`config.mk`:
```
export PLATFORM = asap7
export DESIGN_NAME = digit_scan_driver
export DESIGN_NICKNAME = d
export VERILOG_FILES = /design/src/rtl/digit_scan_driver.sv
export SDC_FILE = /design/constraint.sdc
export NUM_CORES = 1
export LEC_CHECK = 0
export ABC_AREA = 1
export ABC_CLOCK_PERIOD_IN_PS = 280
export CORE_MARGIN = 2
export CORE_UTILIZATION = 65
export CORNER = BC
export DETAILED_ROUTE_END_ITERATION = 8
export DONT_BUFFER_PORTS = 1
export PLACE_DENSITY = 0.92
export SYNTH_ARGS = -nofsm -noshare
export SYNTH_HDL_FRONTEND = slang
export SYNTH_SLANG_ARGS = --single-unit
```
`constraint.sdc`:
```
# times in ps, capacitances in fF
create_clock -name clk -period 280 [get_ports clk]
set_input_delay 56 -clock clk [delete_from_list [all_inputs] [get_ports clk]]
set_output_delay 56 -clock clk [all_outputs]
set_load 5 [all_outputs]
```
`src/rtl/digit_scan_driver.sv`:
```
// digit_scan_driver
//
// Time-multiplexed scan driver for the three-digit seven-segment time display.
// It produces the digit select for the external 3-to-1 mux and decodes the
// muxed digit that comes back into active-low segments. It also drives the
// active-low anodes, with a guard interval at the start of every digit slot
// so that a digit is never lit while the segments still show the previous
// digit.
//
// Parameters:
//   REFRESH_DIV   clock cycles per digit slot (4 .. 2^20)
//   GUARD_CYCLES  cycles at the start of each slot with all anodes off
//                 (2 .. REFRESH_DIV-1)
//
// Ports:
//   clk         system clock, single domain
//   reset       synchronous, active-high reset
//   selector    [1:0] digit select to the external mux: 2 = C (MSD), 1 = B, 0 = A
//   digit_in    [3:0] muxed digit value for the current selector
//   blank       forces all anodes off while high; scanning keeps running
//   an          [3:0] active-low anode enables; an[2:0] follow selector 2..0,
//               an[3] is always off
//   seg         [6:0] active-low segments {g,f,e,d,c,b,a}, registered hex decode
//   dp          active-low decimal point, always off
//   frame_done  one-cycle pulse when a full 2 -> 1 -> 0 scan completes
//
// Optional feature, selected by the macro LEADING_ZERO_BLANK_EN:
//   leading-zero suppression. Digit C stays dark when it is zero, and digit B
//   stays dark when it is zero and digit C was zero in this frame. Digit A
//   is always shown.

module digit_scan_driver #(
  parameter int unsigned REFRESH_DIV  = 100000,
  parameter int unsigned GUARD_CYCLES = 2
) (
  input  logic       clk,
  input  logic       reset,
  output logic [1:0] selector,
  input  logic [3:0] digit_in,
  input  logic       blank,
  output logic [3:0] an,
  output logic [6:0] seg,
  output logic       dp,
  output logic       frame_done
);

  localparam int unsigned CNT_W = (REFRESH_DIV > 1) ? $clog2(REFRESH_DIV) : 1;
  localparam logic [CNT_W-1:0] CNT_LAST   = CNT_W'(REFRESH_DIV - 1);
  localparam logic [CNT_W-1:0] GUARD_LAST = CNT_W'(GUARD_CYCLES - 1);

  typedef enum logic {
    ST_GUARD = 1'b0,
    ST_SHOW  = 1'b1
  } state_t;

  state_t           state_q, state_d;
  logic [CNT_W-1:0] cnt_q, cnt_d;
  logic [1:0]       selector_q, selector_d;
  logic [3:0]       an_q, an_d;
  logic [6:0]       seg_q, seg_d;
  logic             frame_done_q, frame_done_d;
  logic             tick;
  logic             digit_on;
`ifdef LEADING_ZERO_BLANK_EN
  logic             lz_q, lz_d;
`endif

  // Standard hex glyphs, active-low, bit order {g,f,e,d,c,b,a}.
  function automatic logic [6:0] hex_to_seg(input logic [3:0] value);
    logic [6:0] glyph;
    case (value)
      4'h0:    glyph = 7'b1000000;
      4'h1:    glyph = 7'b1111001;
      4'h2:    glyph = 7'b0100100;
      4'h3:    glyph = 7'b0110000;
      4'h4:    glyph = 7'b0011001;
      4'h5:    glyph = 7'b0010010;
      4'h6:    glyph = 7'b0000010;
      4'h7:    glyph = 7'b1111000;
      4'h8:    glyph = 7'b0000000;
      4'h9:    glyph = 7'b0010000;
      4'hA:    glyph = 7'b0001000;
      4'hB:    glyph = 7'b0000011;
      4'hC:    glyph = 7'b1000110;
      4'hD:    glyph = 7'b0100001;
      4'hE:    glyph = 7'b0000110;
      default: glyph = 7'b0001110;
    endcase
    return glyph;
  endfunction

  // Next-state logic. The slot tick wins over the guard-end compare, so the
  // state machine always returns to GUARD when a new slot starts. The anode
  // register is computed from the next state, which makes the anode switch on
  // exactly GUARD_CYCLES edges after the selector changes. By then seg has
  // been showing the new digit for at least one cycle.
  always_comb begin
    tick         = (cnt_q == CNT_LAST);
    cnt_d        = tick ? '0 : cnt_q + 1'b1;
    state_d      = state_q;
    selector_d   = selector_q;
    frame_done_d = 1'b0;
    seg_d        = hex_to_seg(digit_in);
    an_d         = 4'b1111;
    digit_on     = 1'b1;
`ifdef LEADING_ZERO_BLANK_EN
    lz_d         = lz_q;
`endif

    if (tick) begin
      state_d      = ST_GUARD;
      selector_d   = (selector_q == 2'd0) ? 2'd2 : selector_q - 2'd1;
      frame_done_d = (selector_q == 2'd0);
    end else if (cnt_q == GUARD_LAST) begin
      state_d = ST_SHOW;
`ifdef LEADING_ZERO_BLANK_EN
      // Capture whether the most significant digit is zero at the moment
      // digit C starts showing; digit B uses it later in the same frame.
      if (selector_q == 2'd2) begin
        lz_d = (digit_in == 4'd0);
      end
`endif
    end

`ifdef LEADING_ZERO_BLANK_EN
    // Digit C is judged on its own live value. Digit B is judged on its own
    // value together with the flag captured during C's slot.
    if (selector_q == 2'd2 && digit_in == 4'd0) begin
      digit_on = 1'b0;
    end else if (selector_q == 2'd1 && digit_in == 4'd0 && lz_q) begin
      digit_on = 1'b0;
    end
`endif

    if (state_d == ST_SHOW && !blank && digit_on) begin
      case (selector_q)
        2'd2:    an_d = 4'b1011;
        2'd1:    an_d = 4'b1101;
        default: an_d = 4'b1110;
      endcase
    end
  end

  // State and output registers, all returning to the idle display on reset.
  always_ff @(posedge clk) begin
    if (reset) begin
      cnt_q        <= '0;
      state_q      <= ST_GUARD;
      selector_q   <= 2'd2;
      an_q         <= 4'b1111;
      seg_q        <= 7'b1111111;
      frame_done_q <= 1'b0;
`ifdef LEADING_ZERO_BLANK_EN
      lz_q         <= 1'b0;
`endif
    end else begin
      cnt_q        <= cnt_d;
      state_q      <= state_d;
      selector_q   <= selector_d;
      an_q         <= an_d;
      seg_q        <= seg_d;
      frame_done_q <= frame_done_d;
`ifdef LEADING_ZERO_BLANK_EN
      lz_q         <= lz_d;
`endif
    end
  end

  assign selector   = selector_q;
  assign an         = an_q;
  assign seg        = seg_q;
  assign dp         = 1'b1;
  assign frame_done = frame_done_q;

endmodule

```
`asap7_excerpts/config.mk`:
```
# Excerpt of asap7/config.mk
# The design's config.mk overrides what is set with ?=.
export DONT_USE_CELLS          = *x1p*_ASAP7* *xp*_ASAP7*
export DONT_USE_CELLS          += SDF* ICG*
export IO_PLACER_H             ?= M4
export IO_PLACER_V             ?= M5
export MIN_ROUTING_LAYER       ?= M2
export MIN_CLK_ROUTING_LAYER   ?= M4
export MAX_ROUTING_LAYER       ?= M7
```
`asap7_excerpts/tech.lef`:
```
# Excerpt of asap7/lef/asap7_tech_1x_201209.lef
LAYER M2
  TYPE ROUTING ;
  DIRECTION HORIZONTAL ;
  WIDTH 0.018 ;
  PITCH 0.045 0.036 ;
END M2
LAYER M3
  TYPE ROUTING ;
  DIRECTION VERTICAL ;
  PITCH 0.036 ;
  WIDTH 0.018 ;
END M3
LAYER M4
  TYPE ROUTING ;
  DIRECTION HORIZONTAL ;
  PITCH 0.048 ;
  WIDTH 0.024 ;
END M4
LAYER M5
  TYPE ROUTING ;
  DIRECTION VERTICAL ;
  PITCH 0.048 ;
  WIDTH 0.024 ;
END M5
LAYER M6
  TYPE ROUTING ;
  DIRECTION HORIZONTAL ;
  PITCH 0.064 ;
  WIDTH 0.032 ;
END M6
LAYER M7
  TYPE ROUTING ;
  DIRECTION VERTICAL ;
  PITCH 0.064 ;
  WIDTH 0.032 ;
  TYPE ROUTING ;
  DIRECTION VERTICAL ;
END M7
# Excerpt of asap7/lef/asap7sc7p5t_28_R_1x_220121a.lef
SITE asap7sc7p5t
  CLASS CORE ;
  SIZE 0.054 BY 0.270 ;
END asap7sc7p5t
```
`asap7_excerpts/setRC.tcl`:
```
# Excerpt of asap7/setRC.tcl
# kohm/um and fF/um, for estimates until the routed wires are extracted.
set_layer_rc -layer M2 -resistance 4.62311E-02 -capacitance 1.84542E-01
set_layer_rc -layer M3 -resistance 3.63251E-02 -capacitance 1.53955E-01
set_layer_rc -layer M4 -resistance 2.03083E-02 -capacitance 1.89434E-01
set_layer_rc -layer M5 -resistance 1.93005E-02 -capacitance 1.71593E-01
set_layer_rc -layer M6 -resistance 1.18619E-02 -capacitance 1.76146E-01
set_layer_rc -layer M7 -resistance 1.25311E-02 -capacitance 1.47030E-01
set_wire_rc -signal -resistance 3.23151E-02 -capacitance 1.73323E-01
set_wire_rc -clock -resistance 5.13971E-02 -capacitance 1.44549E-01
```
`asap7_excerpts/cells.lib`:
```
/* Excerpt of the cell library that the flow read, with its values unchanged. It holds, for a
   selection of cell families, the type with the most total area after synthesis of run 1. It also
   covers part of the worst setup path after layout of run 1. Delay tables are given for some arcs
   of that path. Where several tables fit an arc's edges, the slowest sets its delay; tables that
   set no delay on this path are left out. All files have the units and conditions of the first.
   Everything else is left out. */
/* asap7/lib/NLDM/asap7sc7p5t_INVBUF_RVT_FF_nldm_220122.lib.gz */
library (asap7sc7p5t_INVBUF_RVT_FF_nldm_211120) {
  delay_model : table_lookup;
  capacitive_load_unit (1,ff);
  leakage_power_unit : "1pW";
  time_unit : "1ps";
  voltage_unit : "1V";
  input_threshold_pct_fall : 50;
  input_threshold_pct_rise : 50;
  nom_temperature : 0;
  nom_voltage : 0.77;
  output_threshold_pct_fall : 50;
  output_threshold_pct_rise : 50;
  slew_lower_threshold_pct_fall : 10;
  slew_lower_threshold_pct_rise : 10;
  slew_upper_threshold_pct_fall : 90;
  slew_upper_threshold_pct_rise : 90;
  operating_conditions (PVT_0P77V_0C) {
    process : 1;
    temperature : 0;
    voltage : 0.77;
  }
  cell (INVx1_ASAP7_75t_R) {
    area : 0.04374;
    leakage_power () {
      value : 32.6162;
    }
    pin (Y) {
      direction : output;
      function : "!A";
    }
    pin (A) {
      direction : input;
      capacitance : 0.683716;
    }
  }
}
/* asap7/lib/NLDM/asap7sc7p5t_OA_RVT_FF_nldm_211120.lib.gz */
library (asap7sc7p5t_OA_RVT_FF_nldm_211120) {
  lu_table_template (delay_template_7x7_x1) {
    variable_1 : input_net_transition;
    variable_2 : total_output_net_capacitance;
  }
  cell (OAI21x1_ASAP7_75t_R) {
    area : 0.11664;
    pin (Y) {
      direction : output;
      function : "(!A1 * !A2) + (!B)";
      timing () {
        related_pin : "B";
        timing_sense : negative_unate;
        timing_type : combinational;
        when : "(!A1 * A2)";
        cell_fall (delay_template_7x7_x1) {
          index_1 ("5, 10, 20, 40, 80, 160, 320");
          index_2 ("0.72, 1.44, 2.88, 5.76, 11.52, 23.04, 46.08");
          values ( \
            "6.41503, 7.94793, 10.8912, 16.7177, 28.2227, 51.147, 97.0031", \
            "7.78411, 9.36725, 12.2977, 18.1639, 29.6751, 52.5956, 98.4508", \
            "9.66994, 11.7389, 15.2334, 21.1872, 32.652, 55.5896, 101.466", \
            "12.1052, 14.8063, 19.3571, 26.8192, 38.8282, 61.7045, 107.501", \
            "15.1958, 18.5703, 24.6103, 34.2527, 49.8587, 74.4561, 119.809", \
            "19.0765, 23.6156, 31.3625, 44.044, 64.2325, 95.8091, 145.462", \
            "23.9002, 29.6323, 39.6863, 56.1053, 82.5741, 124.173, 187.561" \
          );
        }
      }
    }
    pin (A1) {
      direction : input;
      capacitance : 1.23921;
    }
    pin (A2) {
      direction : input;
      capacitance : 1.07892;
    }
    pin (B) {
      direction : input;
      capacitance : 1.37889;
    }
  }
}
/* asap7/lib/NLDM/asap7sc7p5t_SIMPLE_RVT_FF_nldm_211120.lib.gz */
library (asap7sc7p5t_SIMPLE_RVT_FF_nldm_250407) {
  lu_table_template (delay_template_7x7) {
    variable_1 : input_net_transition;
    variable_2 : total_output_net_capacitance;
  }
  cell (AND2x2_ASAP7_75t_R) {
    area : 0.08748;
    cell_leakage_power : 91.3895;
    leakage_power () {
      value : 91.3895;
    }
    pin (Y) {
      direction : output;
      function : "(A * B)";
    }
    pin (A) {
      direction : input;
      capacitance : 0.565527;
    }
    pin (B) {
      direction : input;
      capacitance : 0.577011;
    }
  }
  cell (NAND2x1_ASAP7_75t_R) {
    area : 0.08748;
    cell_leakage_power : 73.0228;
    leakage_power () {
      value : 73.0228;
    }
    pin (Y) {
      direction : output;
      function : "(!A) + (!B)";
    }
    pin (A) {
      direction : input;
      capacitance : 1.07898;
    }
    pin (B) {
      direction : input;
      capacitance : 1.08055;
    }
  }
  cell (NAND3x2_ASAP7_75t_R) {
    area : 0.2916;
    pin (Y) {
      direction : output;
      function : "(!A) + (!B) + (!C)";
      timing () {
        related_pin : "A";
        timing_sense : negative_unate;
        timing_type : combinational;
        cell_rise (delay_template_7x7) {
          index_1 ("5, 10, 20, 40, 80, 160, 320");
          index_2 ("1.44, 2.88, 5.76, 11.52, 23.04, 46.08, 92.16");
          values ( \
            "7.392, 9.57676, 13.6905, 21.5681, 37.0275, 67.7513, 129.097", \
            "8.98486, 11.1313, 15.2641, 23.216, 38.7518, 69.5128, 130.896", \
            "11.4915, 14.1875, 18.5609, 26.5269, 42.152, 73.013, 134.404", \
            "15.1197, 18.5901, 24.2868, 33.3329, 49.006, 79.9478, 141.451", \
            "20.6419, 25.1216, 32.5925, 44.3889, 62.7977, 93.9274, 155.492", \
            "29.4331, 35.2642, 44.9796, 60.3432, 84.5317, 121.562, 183.823", \
            "43.946, 51.5119, 64.055, 84.3568, 116.005, 164.605, 239.102" \
          );
        }
      }
    }
    pin (A) {
      direction : input;
      capacitance : 2.8911;
    }
    pin (B) {
      direction : input;
      capacitance : 2.82094;
    }
    pin (C) {
      direction : input;
      capacitance : 2.6173;
    }
  }
  cell (NOR2x1_ASAP7_75t_R) {
    area : 0.08748;
    cell_leakage_power : 45.8729;
    leakage_power () {
      value : 45.8729;
    }
    pin (Y) {
      direction : output;
      function : "(!A * !B)";
    }
    pin (A) {
      direction : input;
      capacitance : 1.08944;
    }
    pin (B) {
      direction : input;
      capacitance : 1.10419;
    }
  }
  cell (NOR2x2_ASAP7_75t_R) {
    area : 0.1458;
    pin (Y) {
      direction : output;
      function : "(!A * !B)";
      timing () {
        related_pin : "A";
        timing_sense : negative_unate;
        timing_type : combinational;
        cell_fall (delay_template_7x7) {
          index_1 ("5, 10, 20, 40, 80, 160, 320");
          index_2 ("1.44, 2.88, 5.76, 11.52, 23.04, 46.08, 92.16");
          values ( \
            "6.93264, 8.73211, 12.1946, 18.9811, 32.4361, 59.2911, 112.931", \
            "8.44666, 10.2645, 13.7471, 20.5541, 34.041, 60.8854, 114.546", \
            "10.7156, 13.02, 16.8879, 23.7455, 37.2477, 64.1424, 117.774", \
            "13.7775, 16.8085, 21.8272, 29.9906, 43.7167, 70.5953, 124.258", \
            "17.9366, 21.8517, 28.4557, 39.1611, 55.9979, 83.5882, 137.283", \
            "23.6692, 28.6913, 37.2894, 51.4539, 73.5418, 107.884, 163.325", \
            "31.7071, 38.2692, 49.5177, 67.7089, 96.9505, 142.348, 211.687" \
          );
        }
      }
    }
    pin (A) {
      direction : input;
      capacitance : 2.10831;
    }
    pin (B) {
      direction : input;
      capacitance : 2.22658;
    }
  }
}
/* asap7/lib/NLDM/asap7sc7p5t_SEQ_RVT_FF_nldm_220123.lib */
library (asap7sc7p5t_SEQ_RVT_FF_nldm_220123) {
  cell (DFFHQNx1_ASAP7_75t_R) {
    area : 0.2916;
    leakage_power () {
      value : 150.698;
    }
    pin (QN) {
      direction : output;
      function : "IQN";
    }
    pin (CLK) {
      direction : input;
      capacitance : 0.52201;
    }
    pin (D) {
      direction : input;
      capacitance : 0.62135;
    }
    ff (IQN,IQNN) {
      clocked_on : "CLK";
      next_state : "!D";
    }
  }
}
```
Word-level counts from Yosys, hierarchy flattened --
Memory sizes are Yosys's and may differ from the RTL's. A register that Yosys moved wholly into a read port is not among the register bits. Cells that the tools add are included.
Word-level totals: output and inout bits 15, memory bits (read-only) 112, memories 1, bits of input ports 7, bits in registers 25, word-level logic and storage cells 24
Operators by class: multiplexer cells 4, $add $sub $neg 2, bitwise operators 2, eq/ne operators 4, reduce and logical (&&, ||, !) cells 6
Memory list:
- (name not given) | depth 16, width 7, rd ports 1, clocked after memory_dff 1, write ports 0, line 71 | case (value)
Operator list (number):
- $add A17 B1 Y17 const B | 1
- $eq A17 B1 Y1 const B | 1
- $eq A17 B17 Y1 const B | 1
- $pmux W3 S2 | 1
- $reduce_or A2 Y1 | 3
- $eq A2 B1 Y1 const B | 1
- $eq A2 B2 Y1 const B | 1
- $logic_not A2 Y1 | 1
- $mux W1 | 2
- $mux W2 | 1
- $not A1 Y1 | 2
- $sub A2 B1 Y2 const B | 1
- $logic_and A1 B1 Y1 | 1
- $logic_not A1 Y1 | 1

Longest topological paths before layout --
Gate-level depths: netlist of run 1.
word-level depth 6, gate-level depth with buffers 8

Worst setup path after synthesis of run 1 --
No wires, ideal clock.
path type flip-flop to flip-flop, from register cnt_q[0], to register cnt_q[12], setup time 15.2 ps, slack 92.2 ps, stages on the path, launching flop included 7, arrival 172.6 ps, required time 264.8 ps, buffers on the path 1, cell sequence DFFHQNx1 NOR2x2 NAND3x2 NOR2x2 AOI21x1 BUFx6f AND3x2
Between the ends: word-level cells in the longest chain between the ends 2
Ends and longest elaborated chain:
- start: declaration | line 57 | logic [CNT_W-1:0] cnt_q, cnt_d;
- start signal: assignment | line 157 | cnt_q <= cnt_d;
- branches (longest 2 deep; another with $add A17 B1 Y17)
Several ways; the timed one is not identified. A chain may end at the register's enable or synchronous reset.

Worst setup path in the final report of run 1 --
from register cnt_q[0], to register cnt_q[13]
Same word-level chain as after synthesis.

Use of the excerpt's cells after synthesis of run 1 --
Cells by type:
- DFFHQNx1 | number 31, area of all instances 9.040 um2
- NAND2x1 | number 27, area of all instances 2.362 um2
- NOR2x1 | number 23, area of all instances 2.012 um2
- INVx1 | number 35, area of all instances 1.531 um2
- NOR2x2 | number 7, area of all instances 1.021 um2
- AND2x2 | number 11, area of all instances 0.962 um2
- OAI21x1 | number 5, area of all instances 0.583 um2
- NAND3x2 | number 1, area of all instances 0.292 um2
- types not in the excerpt (20) | number 66, area of all instances 7.625 um2
- total | number 206, area of all instances 25.428 um2

Slew, load and delay along the final worst setup path of run 1 --
With extracted wires. A load is pins plus wire; the timer also models wire resistance, so a delay can differ from the table's value at that load.
Start of the path: path type flip-flop to flip-flop, clock arrival at the launching flip-flop 37.0 ps
Arc by arc:
- DFFHQNx1 | arc CLK -> QN, transitions rise -> rise, wire delay to the input 0.0 ps, input transition 22.2 ps, load 5.21 fF, arc delay 54.2 ps
- NOR2x2 | arc A -> Y, transitions rise -> fall, wire delay to the input 0.4 ps, input transition 40.3 ps, load 5.50 fF, arc delay 21.3 ps
- NAND3x2 | arc A -> Y, transitions fall -> rise, wire delay to the input 0.3 ps, input transition 25.1 ps, load 6.20 fF, arc delay 20.5 ps
- NOR2x2 | arc A -> Y, transitions rise -> fall, wire delay to the input 0.4 ps, input transition 28.9 ps, load 1.98 fF, arc delay 13.0 ps
- AOI21x1 | arc A2 -> Y, transitions fall -> rise, wire delay to the input 0.1 ps, input transition 13.8 ps, load 19.44 fF, arc delay 56.1 ps
- OAI21x1 | arc B -> Y, transitions rise -> fall, wire delay to the input 3.0 ps, input transition 121.1 ps, load 2.33 fF, arc delay 25.4 ps
- NOR2x2 | arc B -> Y, transitions fall -> rise, wire delay to the input 0.2 ps, input transition 33.2 ps, load 0.73 fF, arc delay 9.2 ps
At the end point: arrival 241.2 ps, required time 308.5 ps, slack 67.2 ps

==> summary.txt, run 1 <==
============================================================================
Via count .....................................................         1544
Port Buffers ..................................................            0
# H-tree levels ...............................................            2
Proportion of layout cells with a drive suffix above 1 ........        0.200
Starting utilization of the core area .........................        0.695
Mapped Avg Cell Area ..........................................  0.123 sq um
Wire length per cell after detailed routing ................... 1.49 microns
Sw Ratio ......................................................        0.230
Number of clock sinks .........................................           31
Total standard cell area after synthesis ......................   25.4 sq um
TritonCTS clock tree ..........................................        built
Sum of M3 wire segment lengths after detailed routing .........  187 microns
Num ports .....................................................           22
Final critical path time including I/O delays and setup .......       213 ps
Internal power ................................................     0.280 mW
Launch instance of the worst register-to-register path ........ cnt_q[0]$_SDFF_PP0_
Result of the run .............................................    completed
Hold Fails Final Rpt ..........................................            0
Final-report setup violation count ............................            0
Fin area ......................................................   27.4 sq um
Via count normalized by instance count ........................         6.08
Worst Setup Start Kind ........................................         flop
Routed wire length ............................................  379 microns
Number of standard cells after synthesis ......................          206
Share of power burned in registers ............................        0.478
M4 Wirelength .................................................   38 microns
Final setup slack of the worst path ...........................      67.2 ps
Number of nets in the finished design .........................          216
Net switching component of the power ..........................    0.0839 mW
Measured slew at the worst slew-check pin .....................       121 ps
WHS ...........................................................      17.1 ps
Die Outline Area ..............................................    105 sq um
Max IR drop VDD ...............................................      4.42 mV
Drt first pass iters ..........................................            2
Setup TNS .....................................................         0 ps
Area grow syn2layout ..........................................        7.62%
Required time of the worst setup path .........................       308 ps
Die extent in y ............................................... 10.3 microns
Area fraction of the dominant cell type after synthesis .......        0.356
Critical path launch point .................................... cnt_q[0]$_SDFF_PP0_
Post-detailed-route DRC marker count ..........................            0
Core ar. ......................................................   36.6 sq um
Hold path start ...............................................        reset
Clock root cell ...............................................        BUFx2
Total grt overflow ............................................            0
Global-route wire length before repair ........................  654 microns
Worst skew pair latency .......................................        37 ps
Class of the tightest hold or removal check ................... input pin to flop
Sort of element at the end of the critical path ...............         flop
Final setup skew ..............................................      2.98 ps
Number of cells in the design after placement .................          246
Critical Setup Path Class ..................................... flop to flop
DIE WIDTH ..................................................... 10.3 microns
Hold bufs inserted after CTS ..................................            0
Non-filler cells in the finished layout .......................          254
Number of buffers created by CTS ..............................            5
Leak ..........................................................      15.8 nW
Count of standard-cell rows ...................................           22
Highest net fanout along the worst path .......................           16
DRC violation total after the first TritonRoute iteration .....           16
Maximum clock frequency .......................................     4700 MHz
Power per standard cell area .................................. 13300 mW/mm^2
Number of gates resized after cts .............................            0
Post-DP HPWL ..................................................  315 microns
Power share of the combinational group ........................        0.099
Number of fill cells ..........................................          167
Post-route antenna net violation count ........................            0
Diodes inserted ...............................................            0
Vias in the first global route ................................         1524
# Post-CTS Setup Buffers ......................................            0
Warnings, synthesis ...........................................            1
Sequential cell area fraction in the yosys report .............        0.356
Max-capacitance violation count ...............................            0
Setup repair after global routing missed its margin ...........           no
Slew Limit Fails ..............................................            0
Place WS ......................................................      67.5 ps
Cell taking the most area after synthesis .....................     DFFHQNx1
DRT M2 WL .....................................................  133 microns
Core Util, Final ..............................................        0.748
Final Wtd Congestion ..........................................        0.504
Yosys cell types ..............................................           28
Signal arrival time at the worst endpoint .....................       241 ps
Period utilization ............................................        0.760
Placement-stage cell area .....................................   26.3 sq um
Clock-pin transition on the worst setup and hold timing paths .        22 ps
Largest net degree at the start of global routing .............           17
Clock Path Buffers ............................................            2
Number of flip-flops and latches in the synthesized netlist ...           31
Dominant cells by area after synthesis ........................ DFFHQNx1 (36%), NAND2x1 (9.3%), NOR2x1 (7.9%)
Overall Power .................................................     0.364 mW
Overall Global Routing Usage ..................................       0.0483
Slew margin rel. ..............................................        0.621
Power share of the clock group ................................        0.424
============================================================================
-- power groups by stage --
stage	Combinational, mW	Sequential, mW	Clock, mW
after floorplan	0.0367	0.180	0
final	0.0359	0.174	0.154
after global routing	0.0378	0.174	0.161
after global placement	0.0356	0.180	0
after detailed placement	0.0361	0.181	0
after CTS	0.0362	0.174	0.156
-- layout by cell type, fill, tap and decap left out, drive strengths merged --
| cell type | instances |
|---|---|
| BUF | 8 |
| OR4 | 2 |
| AO221 | 1 |
| AND2 | 11 |
| OR3 | 2 |
| OAI21 | 5 |
| AOI22 | 1 |
| NOR2 | 30 |
| XOR2 | 1 |
| AND4 | 2 |
| OA21 | 5 |
| AND3 | 16 |
| TIEHI | 2 |
| NAND3 | 12 |
| DFFHQN | 31 |
| NAND2 | 28 |
| AO21 | 9 |
| INV | 37 |
| AOI21 | 7 |
-- Yosys cell counts --
cell	count
OAI21x1	5
NAND3x1	11
TIEHIx1	1
AOI22x1	1
NAND2x2	1
AND4x1	2
XOR2x2	1
OR4x1	2
OR3x1	2
INVx3	1
INVx1	35
NOR2x2	7
AO21x1	9
BUFx3	1
NAND2x1	27
AND3x2	2
OA21x2	5
AO221x1	1
AND3x1	10
DFFHQNx1	31
NOR2x1	23
BUFx6f	1
INVx5	1
AOI21x1	7
AND2x2	11
BUFx2	3
NAND3x2	1
AND3x4	4
-- worst max-delay path, stage by stage (launching register included) --
cell and delay, ps:
DFFHQNx1 54, NOR2x2 21, NAND3x2 21, NOR2x2 13
AOI21x1 56, OAI21x1 25, NOR2x2 9
-- metal layers --
metal  vias up  GRT usage  share of wire
M2         797     0.0978           0.35
M7           -          0              0
M5           0     0.0167          0.053
M6           0          0              0
M3          81     0.0967           0.49
M4          20     0.0237           0.10
M1         646          -              -
-- cell type report --
cell class | instances | area (sq um) | share of cell area
inverter | 37 | 1.71 | 0.0623
multi-input combinational | 132 | 14.2 | 0.518
sequential | 31 | 9.04 | 0.330
tap | 44 | 1.28 | 0.0469
clock buffer | 8 | 1.06 | 0.0389
tie | 2 | 0.0875 | 0.00320
-- state kept, by name (all words and copies together), names as in the netlist --
signal and cells:
cnt_q 17, frame_done 1, selector 2, an 3, state_q 1, seg 7
-- logic make-up (layout without fill, tap and decap cells) --
logic type      count (synthesis)  in the layout  share of synthesized area
buf+inv                        42             45                     0.0849
compound gates                 28             28                      0.118
other cells                     1              2                    0.00172
flops                          31             31                      0.356
xor+xnor                        1              1                    0.00631
simple gates                  103            103                      0.434
-- path summary, 6_finish.rpt --
| check | endpoint | slack, ps | cells after the start |
|---|---|---|---|
| worst min register to register | cnt_q[11]$_SDFF_PP0_ | 40 | 1 |
| worst max register to register | cnt_q[13]$_SDFF_PP0_ | 67 | 6 |
| worst max-delay path | cnt_q[13]$_SDFF_PP0_ | 67 | 6 |
| worst min-delay path | seg[4]$_SDFF_PP1_ | 17 | 1 |
Power figures use the tool's default switching activity.
==> run 2, diff against run 1 <==
--- a/config.mk
+++ b/config.mk
@@ -6,13 +6,13 @@
 export NUM_CORES = 1
 export LEC_CHECK = 0
 export ABC_AREA = 1
-export ABC_CLOCK_PERIOD_IN_PS = 280
+export ABC_CLOCK_PERIOD_IN_PS = 210
 export CORE_MARGIN = 2
-export CORE_UTILIZATION = 65
+export CORE_UTILIZATION = 62
 export CORNER = BC
 export DETAILED_ROUTE_END_ITERATION = 8
 export DONT_BUFFER_PORTS = 1
-export PLACE_DENSITY = 0.92
+export PLACE_DENSITY = 0.88
 export SYNTH_ARGS = -nofsm -noshare
 export SYNTH_HDL_FRONTEND = slang
 export SYNTH_SLANG_ARGS = --single-unit
==> constraint.sdc (replaced) <==
# times in ps, capacitances in fF
create_clock -name clk -period 210 [get_ports clk]
set_input_delay 42 -clock clk [delete_from_list [all_inputs] [get_ports clk]]
set_output_delay 42 -clock clk [all_outputs]
set_load 5 [all_outputs]
==> run 2 against run 1 <==
Against the previous run: power is 20% higher; hold slack worse by 13 ps; critical path type unchanged; first-iteration DRC count is 6.3% lower.
==> summary.txt, run 2 (same netlist as run 1, synthesis figures left out) <==
=====================================================================================
Result of the run ......................................................    completed
# Post-CTS Setup Buffers ...............................................            0
Max-capacitance violation count ........................................            0
Slew margin rel. .......................................................        0.844
Critical path launch point ............................................. cnt_q[0]$_SDFF_PP0_
Share of power burned in registers .....................................        0.532
Highest net fanout along the worst path ................................            4
Routed wire length .....................................................  372 microns
Post-DP HPWL ...........................................................  315 microns
Required time of the worst setup path ..................................       240 ps
Sw Ratio ...............................................................        0.257
TritonCTS clock tree ...................................................        built
Post-route antenna net violation count .................................            0
Area grow syn2layout ...................................................        7.68%
Period utilization .....................................................        0.902
Core Util, Final .......................................................        0.698
Internal power .........................................................     0.324 mW
Class of the tightest hold or removal check ............................ input pin to flop
Non-filler cells in the finished layout ................................          258
Number of clock sinks ..................................................           31
Final critical path time including I/O delays and setup ................       189 ps
Worst path slowest cell ................................................     DFFHQNx1
DIE WIDTH .............................................................. 10.4 microns
Proportion of layout cells with a drive suffix above 1 .................        0.208
Cell with the most instances on the worst path .........................      NAND2x1
Die extent in y ........................................................ 10.4 microns
Hold Fails Final Rpt ...................................................            0
Number of gates resized after cts ......................................            0
Hold bufs inserted after CTS ...........................................            0
Num ports ..............................................................           22
Worst skew pair latency ................................................        37 ps
Vias in the first global route .........................................         1429
Setup repair after global routing missed its margin ....................           no
Largest net degree at the start of global routing ......................           15
Total grt overflow .....................................................            0
Critical path's largest stage delay ....................................        54 ps
Core ar. ...............................................................   39.2 sq um
Commonest cells after routing, fill and taps aside ..................... INVx1 (35), DFFHQNx1 (31), NAND2x1 (27)
Count of standard-cell rows ............................................           23
Max IR drop VDD ........................................................      4.40 mV
Port Buffers ...........................................................            0
Final setup skew .......................................................      2.98 ps
Starting utilization of the core area ..................................        0.648
Number of buffers created by CTS .......................................            5
Slew Limit Fails .......................................................            0
Via count ..............................................................         1516
Number of nets in the finished design ..................................          218
Die Outline Area .......................................................    108 sq um
DRC violation total after the first TritonRoute iteration ..............           15
Sort of element at the end of the critical path ........................         flop
Clock root cell ........................................................        BUFx2
Launch instance of the worst register-to-register path ................. cnt_q[0]$_SDFF_PP0_
Number of flip-flops under the largest register name ...................           17
Final Wtd Congestion ...................................................        0.530
Worst Setup Start Kind .................................................         flop
Maximum clock frequency ................................................     5280 MHz
Diodes inserted ........................................................            0
Net switching component of the power ...................................     0.112 mW
Setup TNS ..............................................................         0 ps
Clock-pin transition on the worst setup and hold timing paths ..........        22 ps
Final-report setup violation count .....................................            0
Via count normalized by instance count .................................         5.88
Power per standard cell area ........................................... 15900 mW/mm^2
Top register by number of flip-flops ...................................        cnt_q
Global-route wire length before repair .................................  621 microns
# H-tree levels ........................................................            2
Leak ...................................................................      15.8 nW
Power share of the clock group .........................................        0.357
Number of cells in the design after placement ..........................          250
Most frequent standard cell in the layout excluding fill and tap cells .        INVx1
Clock Path Buffers .....................................................            2
Hold path start ........................................................        reset
Signal arrival time at the worst endpoint ..............................       219 ps
Post-detailed-route DRC marker count ...................................            0
Wire length per cell after detailed routing ............................ 1.44 microns
Sequence of cells on the critical path ................................. NOR2x2, NAND2x1, NOR2x1, NAND2x1, NOR2x1, NAND2x1, AND3x2
Power share of the combinational group .................................        0.111
Critical Setup Path Class .............................................. flop to flop
Overall Global Routing Usage ...........................................       0.0437
Measured slew at the worst slew-check pin ..............................      49.9 ps
Drt first pass iters ...................................................            2
=====================================================================================
==> run 2: cell types whose count changed in the layout (fill, tap and decap cells not counted), sizes merged <==
cell	delta
INV	+1
BUF	+1
==> run 2: per-layer routing <==
metal	wire [microns]	GRT usage
M7	0	0
M6	0	0
M5	13	0.0155
M4	40	0.0271
M3	183	0.0858
M2	135	0.0852
==> run 2: worst paths after layout <==
path / slack, ps / to / depth (start not counted)
worst max-delay path: 21 / cnt_q[7]$_SDFF_PP0_ / 7
worst min register to register: 39 / cnt_q[11]$_SDFF_PP0_ / 1
worst min-delay path: 4 / seg[4]$_SDFF_PP1_ / 1
worst max register to register: 21 / cnt_q[7]$_SDFF_PP0_ / 7
==> run 2: power by group through the flow <==
| stage | clock network, mW | registers, mW | logic (mW) |
|---|---|---|---|
| after floorplan | 0 | 0.240 | 0.0490 |
| after global placement | 0 | 0.241 | 0.0480 |
| after detailed placement | 0 | 0.241 | 0.0487 |
| after CTS | 0.158 | 0.232 | 0.0488 |
| after global routing | 0.166 | 0.232 | 0.0504 |
| final | 0.156 | 0.232 | 0.0485 |
==> run 2: per-stage QoR <==
step / worst slack [ps] / instance area (sq um) / hold WS, ps / power (mW)
floorplan: 22.2 / 25.5 / 37.7 / 0.289
global placement: 22.6 / 26.6 / 39.0 / 0.289
detailed placement: 17.9 / 26.6 / 39.4 / 0.290
CTS: 20.1 / 27.4 / 3.20 / 0.439
global route: 13.6 / 27.4 / 1.06 / 0.448
finish: 20.5 / 27.4 / 3.67 / 0.436
==> run 2: critical path: cells and delay by family (launching register included) <==
| kind | cells | cell delay, ps |
|---|---|---|
| AND/OR/NAND/NOR | 7 | 127 |
| flip-flops | 1 | 54 |
==> run 2: cell type report <==
type,count,area (sq um)
Fill cell,179,11.9
Timing Repair Buffer,2,0.233
Sequential cell,31,9.04
Clock inverter,1,0.0729
Tap cell,46,1.34
Inverter,37,1.71
Multi-Input combinational cell,132,14.2
Clock buffer,7,0.714
Tie cell,2,0.0875
==> run 3, diff against run 2 <==
--- a/config.mk
+++ b/config.mk
@@ -12,7 +12,7 @@
 export CORNER = BC
 export DETAILED_ROUTE_END_ITERATION = 8
 export DONT_BUFFER_PORTS = 1
-export PLACE_DENSITY = 0.88
+export PLACE_DENSITY = 0.8
 export SYNTH_ARGS = -nofsm -noshare
 export SYNTH_HDL_FRONTEND = slang
 export SYNTH_SLANG_ARGS = --single-unit
==> run 3 against run 2 <==
Against the previous run: setup slack got worse by 1.9 ps; via count rose by 0.33%; count of clock-buffer cells in the layout did not move; first-iteration DRC count fell by 20%; combinational power barely moved; design area rose by 0.75%; non-clock buffer count rose by 3; largest cell class unchanged; largest power group unchanged; highest routed layer unchanged.
==> summary.txt, run 3 (same netlist as run 1, synthesis figures left out) <==
=====================================================================================
Wire length per cell after detailed routing ............................ 1.50 microns
Cell with the most instances on the worst path .........................      NAND2x1
Count of standard-cell rows ............................................           23
DIE WIDTH .............................................................. 10.4 microns
Critical path buffers and inverters ....................................            0
Via count normalized by instance count .................................         5.83
TritonCTS clock tree ...................................................        built
Max IR drop VDD ........................................................      5.35 mV
Hold bufs inserted after CTS ...........................................            0
Sequence of cells on the critical path ................................. NOR2x2, NAND2x1, NOR2x1, NAND2x1, NOR2x1, NAND2x1, AND3x2
Core ar. ...............................................................   39.2 sq um
Top register by number of flip-flops ...................................        cnt_q
Class of the tightest hold or removal check ............................ input pin to flop
Sw Ratio ...............................................................        0.259
Placement-stage cell area ..............................................   26.8 sq um
Final Wtd Congestion ...................................................        0.539
Net switching component of the power ...................................     0.113 mW
Number of buffers created by CTS .......................................            5
Drt first pass iters ...................................................            2
Power share of the combinational group .................................        0.111
Final critical path time including I/O delays and setup ................       191 ps
Vias in the first global route .........................................         1504
Global-route wire length before repair .................................  654 microns
Worst path slowest cell ................................................     DFFHQNx1
Via count ..............................................................         1521
Die Outline Area .......................................................    108 sq um
Max-capacitance violation count ........................................            0
Hold path start ........................................................        reset
Diodes inserted ........................................................            0
Overall Global Routing Usage ...........................................       0.0458
Port Buffers ...........................................................            0
Starting utilization of the core area ..................................        0.648
Measured slew at the worst slew-check pin ..............................      50.4 ps
Die extent in y ........................................................ 10.4 microns
Setup repair after global routing missed its margin ....................           no
# H-tree levels ........................................................            2
Fin area ...............................................................   27.6 sq um
Hold Fails Final Rpt ...................................................            0
Number of fill cells ...................................................          208
Launch instance of the worst register-to-register path ................. cnt_q[0]$_SDFF_PP0_
Internal power .........................................................     0.324 mW
Slew margin rel. .......................................................        0.842
Critical path's largest stage delay ....................................        54 ps
Critical path launch point ............................................. cnt_q[0]$_SDFF_PP0_
Number of nets in the finished design ..................................          221
Number of clock sinks ..................................................           31
Slew Limit Fails .......................................................            0
Most frequent standard cell in the layout excluding fill and tap cells .        INVx1
Total grt overflow .....................................................            0
Worst Setup Start Kind .................................................         flop
Final setup skew .......................................................      3.13 ps
Signal arrival time at the worst endpoint ..............................       222 ps
Post-DP HPWL ...........................................................  328 microns
Required time of the worst setup path ..................................       240 ps
Leak ...................................................................      16.0 nW
Final-report setup violation count .....................................            0
Largest net degree at the start of global routing ......................           12
DRC violation total after the first TritonRoute iteration ..............           12
Period utilization .....................................................        0.911
Share of power burned in registers .....................................        0.530
Worst skew pair latency ................................................        37 ps
Routed wire length .....................................................  392 microns
Post-detailed-route DRC marker count ...................................            0
Delay-heaviest family, CP .............................................. simple AND/OR/NAND/NOR gates
Highest net fanout along the worst path ................................            4
Clock Path Buffers .....................................................            2
Post-route antenna net violation count .................................            0
Maximum clock frequency ................................................     5230 MHz
Clock-pin transition on the worst setup and hold timing paths ..........        22 ps
Power share of the clock group .........................................        0.359
Sort of element at the end of the critical path ........................         flop
Num ports ..............................................................           22
Critical Setup Path Class .............................................. flop to flop
Number of gates resized after cts ......................................            0
Area grow syn2layout ...................................................        8.48%
Result of the run ......................................................    completed
Commonest cells after routing, fill and taps aside ..................... INVx1 (35), DFFHQNx1 (31), NAND2x1 (27)
Clock root cell ........................................................        BUFx2
Power per standard cell area ........................................... 15900 mW/mm^2
# Post-CTS Setup Buffers ...............................................            0
Setup TNS ..............................................................         0 ps
Proportion of layout cells with a drive suffix above 1 .................        0.219
Number of flip-flops under the largest register name ...................           17
=====================================================================================
[run 3: changes by cell type in the layout (fill, tap and decap cells not counted), sizes merged]
cell	delta
BUF	+3
[run 3: worst paths after layout]
path                     endpoint  depth (start not counted)  slack, ps
max           cnt_q[7]$_SDFF_PP0_                          7         19
min reg2reg  cnt_q[11]$_SDFF_PP0_                          1         39
min             seg[6]$_SDFF_PP1_                          1          4
max reg2reg   cnt_q[7]$_SDFF_PP0_                          7         19
[run 3: stage by stage]
| stage | power [mW] | worst slack (ps) | hold WS [ps] | std cells | util |
|---|---|---|---|---|---|
| CTS | 0.439 | 18.2 | 3.39 | 261 | 0.703 |
| detailed placement | 0.290 | 16.2 | 39.2 | 253 | 0.683 |
| global route | 0.449 | 11.9 | 1.66 | 261 | 0.703 |
| global placement | 0.289 | 21.9 | 38.9 | 253 | 0.683 |
| finish | 0.438 | 18.7 | 3.92 | 261 | 0.703 |
| floorplan | 0.289 | 22.2 | 37.7 | 207 | - |
[run 3: routing by layer]
layer / GRT usage / up-vias / wire (microns)
M1: - / 656 / -
M2: 0.0841 / 788 / 143
M3: 0.0981 / 60 / 204
M4: 0.0242 / 17 / 32
M5: 0.0158 / 0 / 12
M6: 0 / 0 / 0
M7: 0 / - / 0
[run 3: power by group through the flow]
stage | Sequential (mW) | Combinational, mW | Clock (mW)
floorplan | 0.240 | 0.0490 | 0
global placement | 0.241 | 0.0481 | 0
detailed placement | 0.241 | 0.0488 | 0
CTS | 0.232 | 0.0489 | 0.158
global route | 0.232 | 0.0505 | 0.167
finish | 0.232 | 0.0487 | 0.157
[run 3: area by class of cell]
class / count / area [sq um] / area share
tie: 2 / 0.0875 / 0.00317
timing repair buffer: 5 / 0.437 / 0.0159
clock inverter: 1 / 0.0729 / 0.00264
sequential: 31 / 9.04 / 0.328
tap: 46 / 1.34 / 0.0486
multi-input combinational: 132 / 14.2 / 0.514
clock buffer: 7 / 0.714 / 0.0259
inverter: 37 / 1.71 / 0.0618
